`src/rtl/alu_div_pkg.sv`:
```
// -----------------------------------------------------------------------------
// alu_div_pkg
// Shared definitions for the iterative divider core:
//   - default operand width / iteration-counter width
//   - operation encodings (DIV, DIVU, REM, REMU)
//   - controller state encoding
//   - small decode helpers for the op field
// No ports (package).
// -----------------------------------------------------------------------------
package alu_div_pkg;

  localparam int DEFAULT_W = 32;
  localparam int DEFAULT_C = 6;

  typedef enum logic [1:0] {
    OP_DIV  = 2'b00,
    OP_DIVU = 2'b01,
    OP_REM  = 2'b10,
    OP_REMU = 2'b11
  } div_op_e;

  typedef enum logic [1:0] {
    ST_IDLE = 2'b00,
    ST_LOAD = 2'b01,
    ST_RUN  = 2'b10,
    ST_DONE = 2'b11
  } div_state_e;

  // op[0] = 0 selects the signed flavour (DIV / REM).
  function automatic logic op_is_signed(input logic [1:0] op);
    return ~op[0];
  endfunction

  // op[1] = 1 selects the remainder result (REM / REMU).
  function automatic logic op_is_rem(input logic [1:0] op);
    return op[1];
  endfunction

endpackage

```
`src/rtl/alu_div_step.sv`:
```
// -----------------------------------------------------------------------------
// alu_div_step
// One combinational restoring-division iteration on the shift/subtract
// accumulator.  Accumulator layout (AW = 2W+5 bits):
//   [2W+4:W+3]  partial remainder (W+2 bits)
//   [W+2:3]     dividend bits still to consume / quotient bits produced
//   [2:0]       always zero
// Iteration: shift left by one, subtract the divisor magnitude from the
// upper field, keep the difference and write a 1 into bit 3 when it is
// non-negative, otherwise keep the shifted value (bit 3 stays 0).
//
// Ports:
//   accum_in   [2W+3:0]  current accumulator without its top bit (the top
//                        bit is always 0 between iterations and is shifted out)
//   divisor    [W-1:0]   divisor magnitude
//   accum_out  [2W+4:0]  accumulator after this iteration
// -----------------------------------------------------------------------------
module alu_div_step #(
  parameter int W = 32
) (
  input  logic [2*W+3:0] accum_in,
  input  logic [W-1:0]   divisor,
  output logic [2*W+4:0] accum_out
);

  localparam int AW = 2*W + 5;

  logic [AW-1:0] shifted;
  logic [W+1:0]  trial;

  always_comb begin
    shifted   = {accum_in, 1'b0};
    // Both operands are below 2^(W+1), so a W+2-bit difference carries a
    // valid sign in its MSB and a magnitude of 2^(W-1) never wraps.
    trial     = shifted[AW-1:W+3] - {2'b00, divisor};
    accum_out = shifted;
    if (!trial[W+1]) begin
      accum_out[AW-1:W+3] = trial;
      accum_out[3]        = 1'b1;
    end
  end

endmodule

```
`src/rtl/alu_div_core.sv`:
```
// -----------------------------------------------------------------------------
// alu_div_core
// Multi-cycle restoring divider for DIV / DIVU / REM / REMU.  The core works on
// operand magnitudes and reports the sign corrections in div_sbit; the final
// negation and result selection happen downstream.
//
// Build option: define DIV_SIGNED_EN to enable signed DIV/REM handling
// (magnitude conversion, sign bits, overflow detection).  Without it every
// op is treated as unsigned.
//
// Sequence: IDLE -> LOAD -> RUN (W cycles) -> DONE -> IDLE.
// Divide-by-zero and signed overflow go LOAD -> DONE directly.
//
// Ports:
//   clk           clock, rising edge
//   a_rst         asynchronous active-high reset
//   start         one-cycle request, sampled only in IDLE
//   op[1:0]       00 DIV, 01 DIVU, 10 REM, 11 REMU
//   op_a, op_b    dividend / divisor (W bits)
//   load          high during the LOAD cycle (accumulator just initialised)
//   accum         shift/subtract accumulator (2W+5 bits); after the run the
//                 quotient magnitude sits in [W+2:3] and the remainder
//                 magnitude in [2W+3:W+4] (i.e. [2W+4:W+3] reads as 2x rem)
//   div_sbit      [1] negate remainder, [0] negate quotient
//   div_zero      divisor was zero (latched)
//   div_overflow  signed min / -1 (latched)
//   div_res_sel   1 = remainder op (latched op[1])
//   dact, busy    high from LOAD through DONE
// -----------------------------------------------------------------------------
module alu_div_core
  import alu_div_pkg::*;
#(
  parameter int W = DEFAULT_W,
  parameter int C = DEFAULT_C
) (
  input  logic             clk,
  input  logic             a_rst,
  input  logic             start,
  input  logic [1:0]       op,
  input  logic [W-1:0]     op_a,
  input  logic [W-1:0]     op_b,
  output logic             load,
  output logic [2*(W+2):0] accum,
  output logic [1:0]       div_sbit,
  output logic             div_zero,
  output logic             div_overflow,
  output logic             div_res_sel,
  output logic             dact,
  output logic             busy
);

  localparam int AW = 2*W + 5;

  div_state_e     state_reg, state_next;
  logic [C-1:0]   count_reg;
  logic [AW-1:0]  accum_reg;
  logic [AW-1:0]  step_out;
  logic [W-1:0]   mag_b_reg;
  logic [1:0]     sbit_reg;
  logic           zero_reg;
  logic           ovf_reg;
  logic           res_sel_reg;

  // Operand conditioning (combinational, sampled on the accepting edge).
  logic           sign_a;
  logic           sign_b;
  logic [W-1:0]   mag_a;
  logic [W-1:0]   mag_b;
  logic           is_ovf;
  logic           is_zero;
  logic           special;
  logic           last_iter;

`ifdef DIV_SIGNED_EN
  localparam logic [W-1:0] MIN_NEG = {1'b1, {(W-1){1'b0}}};
  logic signed_op;

  assign signed_op = op_is_signed(op);
  assign sign_a    = signed_op & op_a[W-1];
  assign sign_b    = signed_op & op_b[W-1];
  // Two's-complement negate; the most negative value maps onto its own
  // bit pattern, which read unsigned is the correct magnitude 2^(W-1).
  assign mag_a     = sign_a ? (~op_a + 1'b1) : op_a;
  assign mag_b     = sign_b ? (~op_b + 1'b1) : op_b;
  assign is_ovf    = signed_op && (op_a == MIN_NEG) && (&op_b);
`else
  logic unused_op_bit;

  // op[0] only distinguishes signed from unsigned, which this build folds
  // together.
  assign unused_op_bit = op[0];
  assign sign_a        = 1'b0;
  assign sign_b        = 1'b0;
  assign mag_a         = op_a;
  assign mag_b         = op_b;
  assign is_ovf        = 1'b0;
`endif

  assign is_zero   = (op_b == '0);
  assign special   = zero_reg | ovf_reg;
  assign last_iter = (count_reg == C'(W-1));

  alu_div_step #(.W(W)) u_step (
    .accum_in  (accum_reg[AW-2:0]),
    .divisor   (mag_b_reg),
    .accum_out (step_out)
  );

  // ---------------------------------------------------------------------------
  // Controller: state register
  // ---------------------------------------------------------------------------
  always_ff @(posedge clk or posedge a_rst) begin
    if (a_rst) begin
      state_reg <= ST_IDLE;
    end else begin
      state_reg <= state_next;
    end
  end

  // ---------------------------------------------------------------------------
  // Controller: next state and status outputs
  // ---------------------------------------------------------------------------
  always_comb begin
    state_next = state_reg;
    load       = 1'b0;
    dact       = 1'b0;
    busy       = 1'b0;
    case (state_reg)
      ST_IDLE: begin
        if (start) begin
          state_next = ST_LOAD;
        end
      end
      ST_LOAD: begin
        load       = 1'b1;
        dact       = 1'b1;
        busy       = 1'b1;
        state_next = special ? ST_DONE : ST_RUN;
      end
      ST_RUN: begin
        dact = 1'b1;
        busy = 1'b1;
        if (last_iter) begin
          state_next = ST_DONE;
        end
      end
      ST_DONE: begin
        dact       = 1'b1;
        busy       = 1'b1;
        state_next = ST_IDLE;
      end
      default: begin
        state_next = ST_IDLE;
      end
    endcase
  end

  // ---------------------------------------------------------------------------
  // Datapath.  Operands and flags are captured on the edge that accepts
  // start, so the initialised accumulator is already visible while load is
  // high.  Nothing changes in IDLE/DONE, which keeps results held until the
  // next accepted request.
  // ---------------------------------------------------------------------------
  always_ff @(posedge clk or posedge a_rst) begin
    if (a_rst) begin
      accum_reg   <= '0;
      count_reg   <= '0;
      mag_b_reg   <= '0;
      sbit_reg    <= 2'b00;
      zero_reg    <= 1'b0;
      ovf_reg     <= 1'b0;
      res_sel_reg <= 1'b0;
    end else begin
      case (state_reg)
        ST_IDLE: begin
          if (start) begin
            res_sel_reg <= op_is_rem(op);
            zero_reg    <= is_zero;
            ovf_reg     <= is_ovf;
            sbit_reg    <= {sign_a, sign_a ^ sign_b};
            mag_b_reg   <= mag_b;
            count_reg   <= '0;
            if (is_zero || is_ovf) begin
              // No iterations will run: park the raw dividend in the
              // remainder slot so the downstream result mux finds it there.
              accum_reg <= {1'b0, op_a, 1'b0, mag_a, 3'b000};
            end else begin
              accum_reg <= {{(W+2){1'b0}}, mag_a, 3'b000};
            end
          end
        end
        ST_RUN: begin
          count_reg <= count_reg + 1'b1;
          if (last_iter) begin
            // Final iteration also moves the remainder up one place so it
            // lands in [2W+3:W+4], the same slot the special cases use.
            accum_reg <= {step_out[AW-2:W+3], 1'b0, step_out[W+2:0]};
          end else begin
            accum_reg <= step_out;
          end
        end
        default: begin
        end
      endcase
    end
  end

  assign accum        = accum_reg;
  assign div_sbit     = sbit_reg;
  assign div_zero     = zero_reg;
  assign div_overflow = ovf_reg;
  assign div_res_sel  = res_sel_reg;

endmodule

```
`config.mk`:
```
export PLATFORM = ihp-sg13g2
export DESIGN_NAME = alu_div_core
export DESIGN_NICKNAME = d
export VERILOG_FILES = /design/src/rtl/alu_div_pkg.sv /design/src/rtl/alu_div_step.sv /design/src/rtl/alu_div_core.sv
export SDC_FILE = /design/constraint.sdc
export NUM_CORES = 1
export LEC_CHECK = 0
export BUFFER_PORTS_ARGS = -buffer_cell sg13g2_buf_2
export CAP_MARGIN = 20
export CORE_MARGIN = 24
export CORE_UTILIZATION = 55
export CTS_CLUSTER_DIAMETER = 80
export DETAILED_ROUTE_END_ITERATION = 10
export PLACE_DENSITY = 0.83
export RECOVER_POWER = 50
export SKIP_CTS_REPAIR_TIMING = 1
export SLEW_MARGIN = 20
export SYNTH_ARGS = -nofsm -noshare
export SYNTH_HDL_FRONTEND = slang
export SYNTH_SLANG_ARGS = --single-unit
```
`constraint.sdc`:
```
create_clock -name clk -period 2.9 [get_ports clk]
set_input_delay 0.435 -clock clk [delete_from_list [all_inputs] [get_ports clk]]
set_output_delay 0.435 -clock clk [all_outputs]
set_load 0.01 [all_outputs]
```
# Yosys cells after proc, flatten, opt, wreduce, memory -nomap -nowiden
# Cells that the tools add are included.
word_totals:
  regBits: 111
  latch_bits: 0
  ram_bits: 0
  rom_bits: 0
  inputBits: 69
  out_inout_bits: 77
  word_cells: 35
  n_memories: 0
classes:
  n_addsub: 2
  mul: 0
  n_div: 0
  magnitude_cmp: 0
  eq_ne: 6
  shift: 0
  muxes: 14
  bitwise_logic: 0
  reduce_logical: 7
op_table:
  columns: ["operator", "n"]
  rows:
  - ["$mux W69", 2]
  - ["$pmux W69 S2", 1]
  - ["$mux W68", 1]
  - ["$mux W34", 1]
  - ["$sub A34 B32 Y34", 1]
  - ["$logic_not A32 Y1", 1]
  - ["$pmux W6 S2", 1]
  - ["$pmux W2 S4", 1]
  - ["$add A6 B1 Y6 const B", 1]
  - ["$eq A6 B5 Y1 const B", 1]
  - ["$mux W6", 1]
  - ["$reduce_and A2 Y1", 3]
  - ["$eq A2 B2 Y1 const B", 2]
  - ["$mux W1", 4]
  - ["$mux W2", 2]
  - ["$ne A2 B2 Y1 const B", 2]
  - ["$reduce_or A3 Y1", 1]
  - ["$eq A2 B1 Y1 const B", 1]
  - ["$logic_not A2 Y1", 1]
  - ["$reduce_bool A2 Y1", 1]

# Logic depth before layout (Yosys ltp)
# Gate-level depths: netlist of run 1.
logic_depth:
  depth_word: 4
  mapped_depth: 17
  ltp_nobuf: 13

# By module
# A second synthesis of run 1 with hierarchy kept.
unflattened:
  hier_cells: 960
  area_unflattened_um2: 14444.0
by_module_without_submodules:
  columns: ["module", "n_inst", "cells_each", "area_per_inst_um2", "seq_area_each_um2"]
  rows:
  - ["alu_div_core", 1, 551, 10463.5, 5437.8]
  - ["alu_div_step", 1, 409, 3980.6, 0.0]

# Worst setup path before layout of run 1
# Ideal clock, no wire load.
synth_path:
  path_type: "flip-flop to flip-flop"
  startpoint: "register accum_reg[47], in the netlist accum[47]"
  endpoint: "register accum_reg[39], in the netlist accum[39]"
  setup_ns: 0.126
  t_arrival_ns: 2.056
  required_ns: 2.774
  slack_ns: 0.718
  stages_incl_launch_ff: 16
  path_buffers: 2
  period_less_slack_ns: 2.182
  cell_sequence: "dfrbpq_1 buf_16 nand2b_2 nand4_1 nor4_2 nand4_1 nor4_2 a22oi_1 a21oi_1 xor2_1 buf_8 nand3b_1 xnor2_1 mux2_1 a221oi_1 a21oi_1"
synth_between:
  elab_chain_cells: 4
synth_lines:
  columns: ["element", "line", "rtl"]
  rows:
  - ["from (decl)", "alu_div_core.sv:56", "logic [AW-1:0] accum_reg;"]
  - ["from (signal assigned)", "alu_div_core.sv:186", "accum_reg <= {1'b0, op_a, 1'b0, mag_a, 3'b000};"]
  - ["from (signal assigned)", "alu_div_core.sv:188", "accum_reg <= {{(W+2){1'b0}}, mag_a, 3'b000};"]
  - ["from (signal assigned)", "alu_div_core.sv:197", "accum_reg <= {step_out[AW-2:W+3], 1'b0, step_out[W+2:0]};"]
  - ["$sub A34 B32 Y34", "alu_div_step.sv:35", "trial = shifted[AW-1:W+3] - {2'b00, divisor};"]
  - ["$mux W34", "alu_div_step.sv:37", "if (!trial[W+1]) begin"]
  - ["$mux W69", "alu_div_core.sv:194", "if (last_iter) begin"]
  - ["$pmux W69 S2", "alu_div_core.sv:174", "case (state_reg)"]
# No other way between the ends.
# A chain may end at the register's enable or synchronous reset.

# Worst setup path in the final report of run 1
layout_path:
  startpoint: "register mag_b_reg[14]"
  endpoint: "register accum_reg[42], in the netlist accum[42]"
layout_between:
  elab_chain_cells: 4
layout_lines:
  columns: ["element", "line", "rtl"]
  rows:
  - ["from (decl)", "alu_div_core.sv:58", "logic [W-1:0] mag_b_reg;"]
  - ["from (signal assigned)", "alu_div_core.sv:181", "mag_b_reg <= mag_b;"]
  - ["$sub A34 B32 Y34", "alu_div_step.sv:35", null]
  - ["$mux W34", "alu_div_step.sv:37", null]
  - ["$mux W69", "alu_div_core.sv:194", null]
  - ["$pmux W69 S2", "alu_div_core.sv:174", null]
  - ["to (signal assigned)", "alu_div_core.sv:186", null]
  - ["to (signal assigned)", "alu_div_core.sv:197", null]
  - ["to (signal assigned)", "alu_div_core.sv:199", "accum_reg <= step_out;"]
# No other way between the ends.

==> results.json, run 1 <==
{
  "r2r-start": "mag_b_reg[14]",
  "arrival_ns": 2.71,
  "die_w_um": 204,
  "synth_top_area_cell": "dfrbpq_1",
  "drv_cap": 0,
  "ys_seq_area_share_pct": 39.5,
  "via_per_inst": 6.52,
  "post-route-util_pct": 64.8,
  "netlist_top_cells_area": "dfrbpq_1, o21ai_1, nand2_1",
  "cts.sinks": 108,
  "finalSetupTns_ns": 0,
  "nWellTaps": 0,
  "period_needed_ns": 2.54,
  "drive_above_1_share_pct": 10.5,
  "drt_iter0_drc": 489,
  "crit_fanout": 8,
  "firstDrtPassIters": 5,
  "final_common_cell": "buf_1",
  "routedWlPerCell_um": 28.5,
  "place_congestion": 0.547,
  "fmax_mhz": 393,
  "grt_pass1_wl_um": 47700,
  "status": "finished with violations",
  "fp-row-count": 40,
  "critical_path_buf_inv_count": 2,
  "antenna_found_initial": 0,
  "p_leak_nw": 602,
  "slowest_delay_ns": 0.25,
  "synth_area_um2": 13400,
  "ys_types": 33,
  "slowest_stage": "dfrbpq_1",
  "die_h_um": 204,
  "ys_ff_latch": 108,
  "start_util_pct": 56.8,
  "syn-instance-count": 931,
  "cts_root_buffer": "buf_8",
  "cts_buffers": 17,
  "fillCellCount": 1243,
  "drc": 0,
  "synth_top_flop_cell": "dfrbpq_1",
  "dpl.hpwl_um": 25600,
  "clock_latency_ns": 0.30,
  "synth_top_cell_area_share_pct": 39.5,
  "ios": 146,
  "antenna_left": 0,
  "multi_input_area_um2": 7160,
  "syn_to_final_growth_pct": 14.0,
  "cp_top_family": "simple AND/OR/NAND/NOR gates",
  "clk_path_buf_depth": 2,
  "peakVddDrop_mv": 6.99,
  "path_cells": "nand2b_1 > nand4_1 > nor4_2 > nand4_1 > nor4_2 > a22oi_1 > a21oi_1 > xor2_1 > buf_8 > buf_2 > nand3b_1 > xnor2_1 > mux2_1 > a221oi_1 > a21oi_1",
  "rsz0062_at_grt": "false",
  "io_buffer_count": 138,
  "hp-start": "accum[3]",
  "diodes": 0,
  "synth_area_per_cell_um2": 14.4,
  "largest_reg_flops": 66,
  "coreArea_um2": 23600,
  "dieArea_um2": 41600,
  "startpoint": "mag_b_reg[14]",
  "grt_start_max_net_pins": 17,
  "setup_violations": 0,
  "maxSlewHeadroom_pct": 82.4,
  "period_share_pct": 87.7,
  "worstSetupEndpointType": "register",
  "cp-start-kind": "register",
  "worst_slew_pin_slew_ns": 0.442,
  "final_cell_mix": "buf_1, o21ai_1, dfrbpq_1",
  "synth_warnings": 1,
  "regArea_um2": 5290,
  "total_power_mw": 9.35,
  "num_vias": 7150,
  "wl_um": 31300,
  "cts.clk_slew.worst_paths_ns": 0.03,
  "layout.nets": 1164,
  "cts_tree": "done",
  "hold_viol": 0,
  "drv_slew": 0,
  "fin_skew_ns": 0.00646,
  "grt_pass1_vias": 7054,
  "h-tree-depth": 4,
  "grt_use_total_pct": 9.88,
  "crit_type": "register to register",
  "p_per_area_nw_per_um2": 612,
  "violations": "max-fanout violations",
  "overflow": 0,
  "critical_path_required_ns": 3.07,
  "drv_fanout": 1,
  "hold_class": "register to register"
}
==> cells by family after synthesis <==
kind of cell / share of synthesized area (%)
buffers and inverters: 7.04
xor gates and xnor gates: 6.07
other: 0.0542
and+or+nand+nor: 23.4
DFF: 39.5
AOI/OAI and AO/OA: 18.4
muxes: 5.55
==> area by class of cell <==
cell class              count  area share (%)
clock buffers              17            4.91
multi-input cells         701            46.8
tie cells                   6           0.285
clock inverters             4           0.143
repair buffers            224            11.9
inverters                  37            1.32
flip-flops and latches    108            34.6
==> Yosys cell counts, types with 21 or more instances <==
cell type,number
dfrbpq_1,108
nor2_1,49
a22oi_1,30
nor2b_1,48
mux2_1,41
and2_1,21
xnor2_1,40
buf_1,72
nand3_1,24
a21oi_1,76
nand2b_1,27
nand2_1,104
o21ai_1,109
inv_1,37
a221oi_1,21
==> report_power, final <==
part	total (mW)	internal, mW	switching [mW]
sequential	3.49	2.97	0.519
combinational	4.60	2.01	2.60
clock	1.26	0.829	0.426
==> stage by stage <==
| step | instances | worst slack [ns] | cell area [µm²] | hold WS [ns] |
|---|---|---|---|---|
| 4_1_cts | 1095 | 0.130 | 15300 | 0.287 |
| 5_1_grt | 1097 | 0.140 | 15300 | 0.284 |
| 6_report | 1097 | 0.356 | 15300 | 0.296 |
| 3_5_place_dp | 1074 | 0.155 | 14600 | 0.293 |
| 2_1_floorplan | 936 | 0.402 | 13400 | 0.296 |
| 3_3_place_gp | 1074 | 0.237 | 14600 | 0.284 |
==> worst paths after layout <==
path                                       to  slack [ns]  cells past startpoint
worst max register to register      accum[42]        0.36                     15
min in group asynchronous            accum[6]        0.47                      2
worst max-delay path                accum[42]        0.36                     15
worst min register to register       accum[3]        0.30                      2
max in group asynchronous       mag_b_reg[23]        1.64                      5
worst min-delay path                 accum[3]        0.30                      2
==> layer usage <==
metal	global-route usage (%)	routed length, µm	share of wire [%]	vias up
Metal5	0	20	0.064	-
Metal4	0.148	1250	4.0	3
Metal3	17.0	15300	49	225
Metal2	22.9	14700	47	3297
Metal1	-	-	-	3625
==> tightest hold or removal path, stage by stage (launching register included) <==
cell,delay (ns)
dfrbpq_1,0.18
nand2_1,0.04
o21ai_1,0.04
(Power assumes the default switching activity.)
==> run 2, diff against run 1 <==
CORE_UTILIZATION = 58   (was 55)
PLACE_DENSITY = 0.87   (was 0.83)
==> results.json, run 2 (synthesized netlist as in run 1, its figures left out) <==
{
  "cp-start-kind": "register",
  "routedWlPerCell_um": 29.1,
  "antenna_found_initial": 0,
  "peakVddDrop_mv": 12.2,
  "ios": 146,
  "grt_pass1_vias": 7239,
  "post-route-util_pct": 68.3,
  "stdcell_count": 1099,
  "drc": 0,
  "cts_buffers": 17,
  "period_share_pct": 90.6,
  "clock_latency_ns": 0.30,
  "clk_path_buf_depth": 2,
  "reg2regPathDepth": 14,
  "antenna_left": 0,
  "place_congestion": 0.561,
  "hold-path-cell-count": 2,
  "diodes": 0,
  "via_per_inst": 6.53,
  "cts.clk_slew.worst_paths_ns": 0.03,
  "p_leak_nw": 535,
  "total_power_mw": 9.39,
  "wl_um": 32000,
  "stdcell_area_um2": 15300,
  "setup_slack_ns": 0.271,
  "critical_path_required_ns": 3.07,
  "fp-row-count": 39,
  "die_h_um": 200,
  "final_cell_mix": "buf_1, o21ai_1, dfrbpq_1",
  "whs_ns": 0.292,
  "pre_cts_ws_ns": 0.195,
  "firstDrtPassIters": 5,
  "rsz0062_at_grt": "false",
  "placed_area_um2": 14600,
  "worstSetupEndpointType": "register",
  "grt_use_total_pct": 10.7,
  "arrival_ns": 2.80,
  "crit_type": "register to register",
  "period_needed_ns": 2.63,
  "num_vias": 7181,
  "r2r-end": "accum[60]",
  "worst_slew_pin_slew_ns": 0.453,
  "cts_root_buffer": "buf_8",
  "coreArea_um2": 22400,
  "final_common_cell": "buf_1",
  "dieArea_um2": 40000,
  "hp-start": "accum[13]",
  "grt_start_max_net_pins": 17,
  "largest_reg_flops": 66,
  "worstHoldEndpoint": "accum[13]",
  "hold_viol": 0,
  "drv_fanout": 1,
  "io_buffer_count": 138,
  "fin_skew_ns": 0.0102,
  "violations": "max-fanout violations",
  "setup_violations": 0,
  "cts_tree": "done",
  "crit_fanout": 7,
  "hold_class": "register to register",
  "syn_to_final_growth_pct": 13.9,
  "layout.nets": 1166,
  "maxSlewHeadroom_pct": 81.9,
  "placed_cells": 1076,
  "finalSetupTns_ns": 0,
  "grt_pass1_wl_um": 49200,
  "dpl.hpwl_um": 26200,
  "drive_above_1_share_pct": 9.74,
  "nWellTaps": 0,
  "start_util_pct": 59.9,
  "p_per_area_nw_per_um2": 615,
  "overflow": 0,
  "fmax_mhz": 380,
  "status": "finished with violations",
  "die_w_um": 200,
  "drv_cap": 0,
  "drv_slew": 0,
  "cts.sinks": 108,
  "fillCellCount": 1108,
  "h-tree-depth": 4,
  "reg2reg_slack_ns": 0.27,
  "drt_iter0_drc": 456,
  "r2r-start": "accum[34]"
}
==> run 2: worst max-delay path by stage <==
stage	from	cells past startpoint	slack (ns)	endpoint
finish	accum[34]	14	0.27	accum[60]
global route	accum[47]	16	0.05	accum[39]
CTS	accum[47]	15	0.14	accum[39]
detailed placement	accum[47]	15	0.20	accum[39]
global placement	accum[47]	16	0.30	accum[36]
floorplan	a_rst	1	0.40	accum[10]
==> run 2: area by class of cell <==
cell class | instances | area, µm² | area share [%]
clock buffer | 17 | 749 | 4.91
tie | 6 | 43.5 | 0.285
multi-input combinational | 701 | 7160 | 46.9
inverter | 37 | 201 | 1.32
clock inverter | 4 | 21.8 | 0.143
sequential | 108 | 5290 | 34.7
timing repair buffer | 226 | 1800 | 11.8
==> run 2: critical path, cell delays in order (launching register included) <==
cell and delay, ns:
dfrbpq_1 0.23, nand2b_1 0.14, a21oi_1 0.15, a221oi_1 0.26
and3_1 0.21, a21o_1 0.17, buf_1 0.19, a21oi_1 0.19
o21ai_1 0.21, a21oi_1 0.13, o21ai_1 0.12, nand3_1 0.12
xor2_1 0.14, mux2_1 0.15, o21ai_1 0.08
==> run 2: report_power, final <==
group	internal (mW)	switching, mW
logic	1.96	2.67
clock network	0.830	0.439
registers	2.97	0.509
total	5.76	3.62
==> run 2: per-layer routing <==
| layer | track usage [%] | share of wire, % | wire length [µm] |
|---|---|---|---|
| Metal5 | 0 | 0.11 | 36 |
| Metal4 | 0.0335 | 4.4 | 1400 |
| Metal3 | 18.0 | 48 | 15500 |
| Metal2 | 25.6 | 47 | 15100 |
==> run 3, diff against run 2 <==
PLACE_DENSITY = 0.86   (was 0.87)
SYNTH_HIERARCHICAL = 1   (was default)
==> results.json, run 3 <==
{
  "syn_to_final_growth_pct": 10.3,
  "die_h_um": 206,
  "ios": 146,
  "period_needed_ns": 2.82,
  "routedWlPerCell_um": 28.7,
  "num_vias": 7370,
  "start_util_pct": 59.2,
  "via_per_inst": 6.50,
  "ys_types": 37,
  "fmax_mhz": 355,
  "drv_slew": 0,
  "period_share_pct": 97.1,
  "fin_skew_ns": 0.00527,
  "gr-usage-metal4_pct": 0.335,
  "crit_type": "register to register",
  "clk_path_buf_depth": 2,
  "grt_start_max_net_pins": 17,
  "syn-instance-count": 960,
  "cts_buffers": 17,
  "reg2regPathDepth": 19,
  "worstSetupEndpointType": "register",
  "synth_area_per_cell_um2": 15.0,
  "drc": 0,
  "wl_metal4_um": 1660,
  "seqPwrFrac_pct": 45.0,
  "metal3_usage_pct": 15.9,
  "synth_top_flop_cell": "dfrbpq_1",
  "ys_ff_latch": 111,
  "wl_metal2_um": 16300,
  "cts.clk_slew.worst_paths_ns": 0.03,
  "grt_use_metal2_pct": 24.6,
  "synth_common_cells": "nand2_1, dfrbpq_1, o21ai_1",
  "maxSlewHeadroom_pct": 86.0,
  "slowest_stage": "or4_1",
  "worst_slew_pin_slew_ns": 0.351,
  "synth_top_cell_area_share_pct": 37.6,
  "hold_class": "register to register",
  "final_cell_mix": "buf_1, nand2_1, dfrbpq_1",
  "critical_path_required_ns": 3.08,
  "ys_seq_area_share_pct": 37.6,
  "die_w_um": 206,
  "clock_latency_ns": 0.30,
  "setup_violations": 0,
  "cts_root_buffer": "buf_8",
  "hold_viol": 0,
  "fp-row-count": 41,
  "coreArea_um2": 24400,
  "synth_top_area_cell": "dfrbpq_1",
  "layout.nets": 1203,
  "arrival_ns": 2.99,
  "wl_um": 32500,
  "post-synth-top-count-cell": "nand2_1",
  "antenna_left": 0,
  "grt_pass1_vias": 7199,
  "power_frac_clock_pct": 17.3,
  "synth_area_um2": 14400,
  "hold-path-cell-count": 1,
  "synth_warnings": 4,
  "p_sw_mw": 2.41,
  "metal3WireLength_um": 14500,
  "final_common_cell": "buf_1",
  "place_congestion": 0.560,
  "io_buffer_count": 141,
  "nWellTaps": 0,
  "p_sw_share_pct": 32.7,
  "cpMostUsedCell": "nor4_2",
  "p_int_mw": 4.94,
  "slowest_delay_ns": 0.23,
  "p_per_area_nw_per_um2": 462,
  "p_leak_nw": 623,
  "post-route-util_pct": 65.3,
  "finalSetupTns_ns": 0,
  "power_frac_comb_pct": 37.7,
  "largest_reg_flops": 69,
  "violations": "max-fanout violations",
  "drive_above_1_share_pct": 12.4,
  "drt_iter0_drc": 498,
  "placed_cells": 1097,
  "grt_pass1_wl_um": 48300,
  "busiest_layer": "Metal2",
  "crit_fanout": 8,
  "peakVddDrop_mv": 5.35,
  "grt_use_total_pct": 9.97,
  "firstDrtPassIters": 4,
  "h-tree-depth": 4,
  "cp-start-kind": "register",
  "drv_fanout": 1,
  "diodes": 0,
  "cts_tree": "done",
  "overflow": 0,
  "stdcell_count": 1133,
  "dpl.hpwl_um": 25600,
  "status": "finished with violations",
  "netlist_top_cells_area": "dfrbpq_1, mux2_1, nand2_1",
  "dieArea_um2": 42400,
  "drv_cap": 0,
  "cts.sinks": 111,
  "antenna_found_initial": 0,
  "path_cells": "nand2b_2 > a221oi_1 > or3_2 > a21oi_2 > nor4_2 > buf_2 > nor3_2 > or4_1 > a221oi_1 > nor4_2 > nor4_2 > xor2_1 > buf_2 > buf_8 > nor2_1 > xor2_1 > nand2_1 > mux2_1 > nand3_1"
}
-- run 3: critical path, delay by kind of cell, from the launching register on --
kind | cells | cell delay [ns]
buffers and inverters | 3 | 0.36
multiplexers | 1 | 0.13
AO/OA/AOI/OAI | 3 | 0.46
flip-flops | 1 | 0.19
AND/OR/NAND/NOR | 10 | 1.22
XOR/XNOR | 2 | 0.32
-- run 3: power groups by stage --
stage                     logic, mW  registers, mW  clock network [mW]
after floorplan                2.21           3.22                   0
after global placement         2.57           3.29                   0
after detailed placement       2.63           3.31                   0
after CTS                      2.67           3.30                1.28
after global routing           3.06           3.37                1.33
final                          2.77           3.31                1.27
-- run 3: worst paths after layout --
check	end	slack [ns]	start
min in group asynchronous	accum[9]	0.48	a_rst
max in group asynchronous	mag_b_reg[15]	1.64	a_rst
min	count_reg[5]	0.29	count_reg[5]
min reg2reg	count_reg[5]	0.29	count_reg[5]
max reg2reg	accum[36]	0.08	accum[34]
max	accum[36]	0.08	accum[34]
-- run 3: cell type report --
class | instances | area, µm²
clock buffers | 17 | 749
multi-input cells | 708 | 7450
tie cells | 4 | 29.0
clock inverters | 1 | 5.44
fillers | 1266 | 8470
flip-flops and latches | 111 | 5450
inverters | 41 | 223
repair buffers | 251 | 2020
-- run 3: layer usage --
metal | part of all wire (%) | vias to the layer above
Metal4 | 5.1 | 10
Metal2 | 50 | 3423
Metal5 | 0.13 | -
Metal3 | 45 | 284
Metal1 | - | 3653
-- run 3: kinds of logic after synthesis --
| family | after synthesis | share of synthesized area (%) |
|---|---|---|
| AND/OR/NAND/NOR | 425 | 25.6 |
| XOR/XNOR | 66 | 6.63 |
| multiplexers | 67 | 8.49 |
| other | 2 | 0.100 |
| buffers and inverters | 139 | 11.3 |
| flip-flops | 111 | 37.6 |
| AO/OA/AOI/OAI | 150 | 10.2 |
-- run 3: metrics by stage --
step	setup WS, ns	power (mW)	instance area (µm²)	hold WS [ns]
2_1_floorplan	0.341	5.43	14500	0.267
3_3_place_gp	0.108	5.86	15000	0.277
3_5_place_dp	0.0752	5.94	15000	0.287
4_1_cts	0.0522	7.25	15800	0.297
5_1_grt	-0.0992	7.76	15900	0.306
6_report	0.0843	7.35	15900	0.294
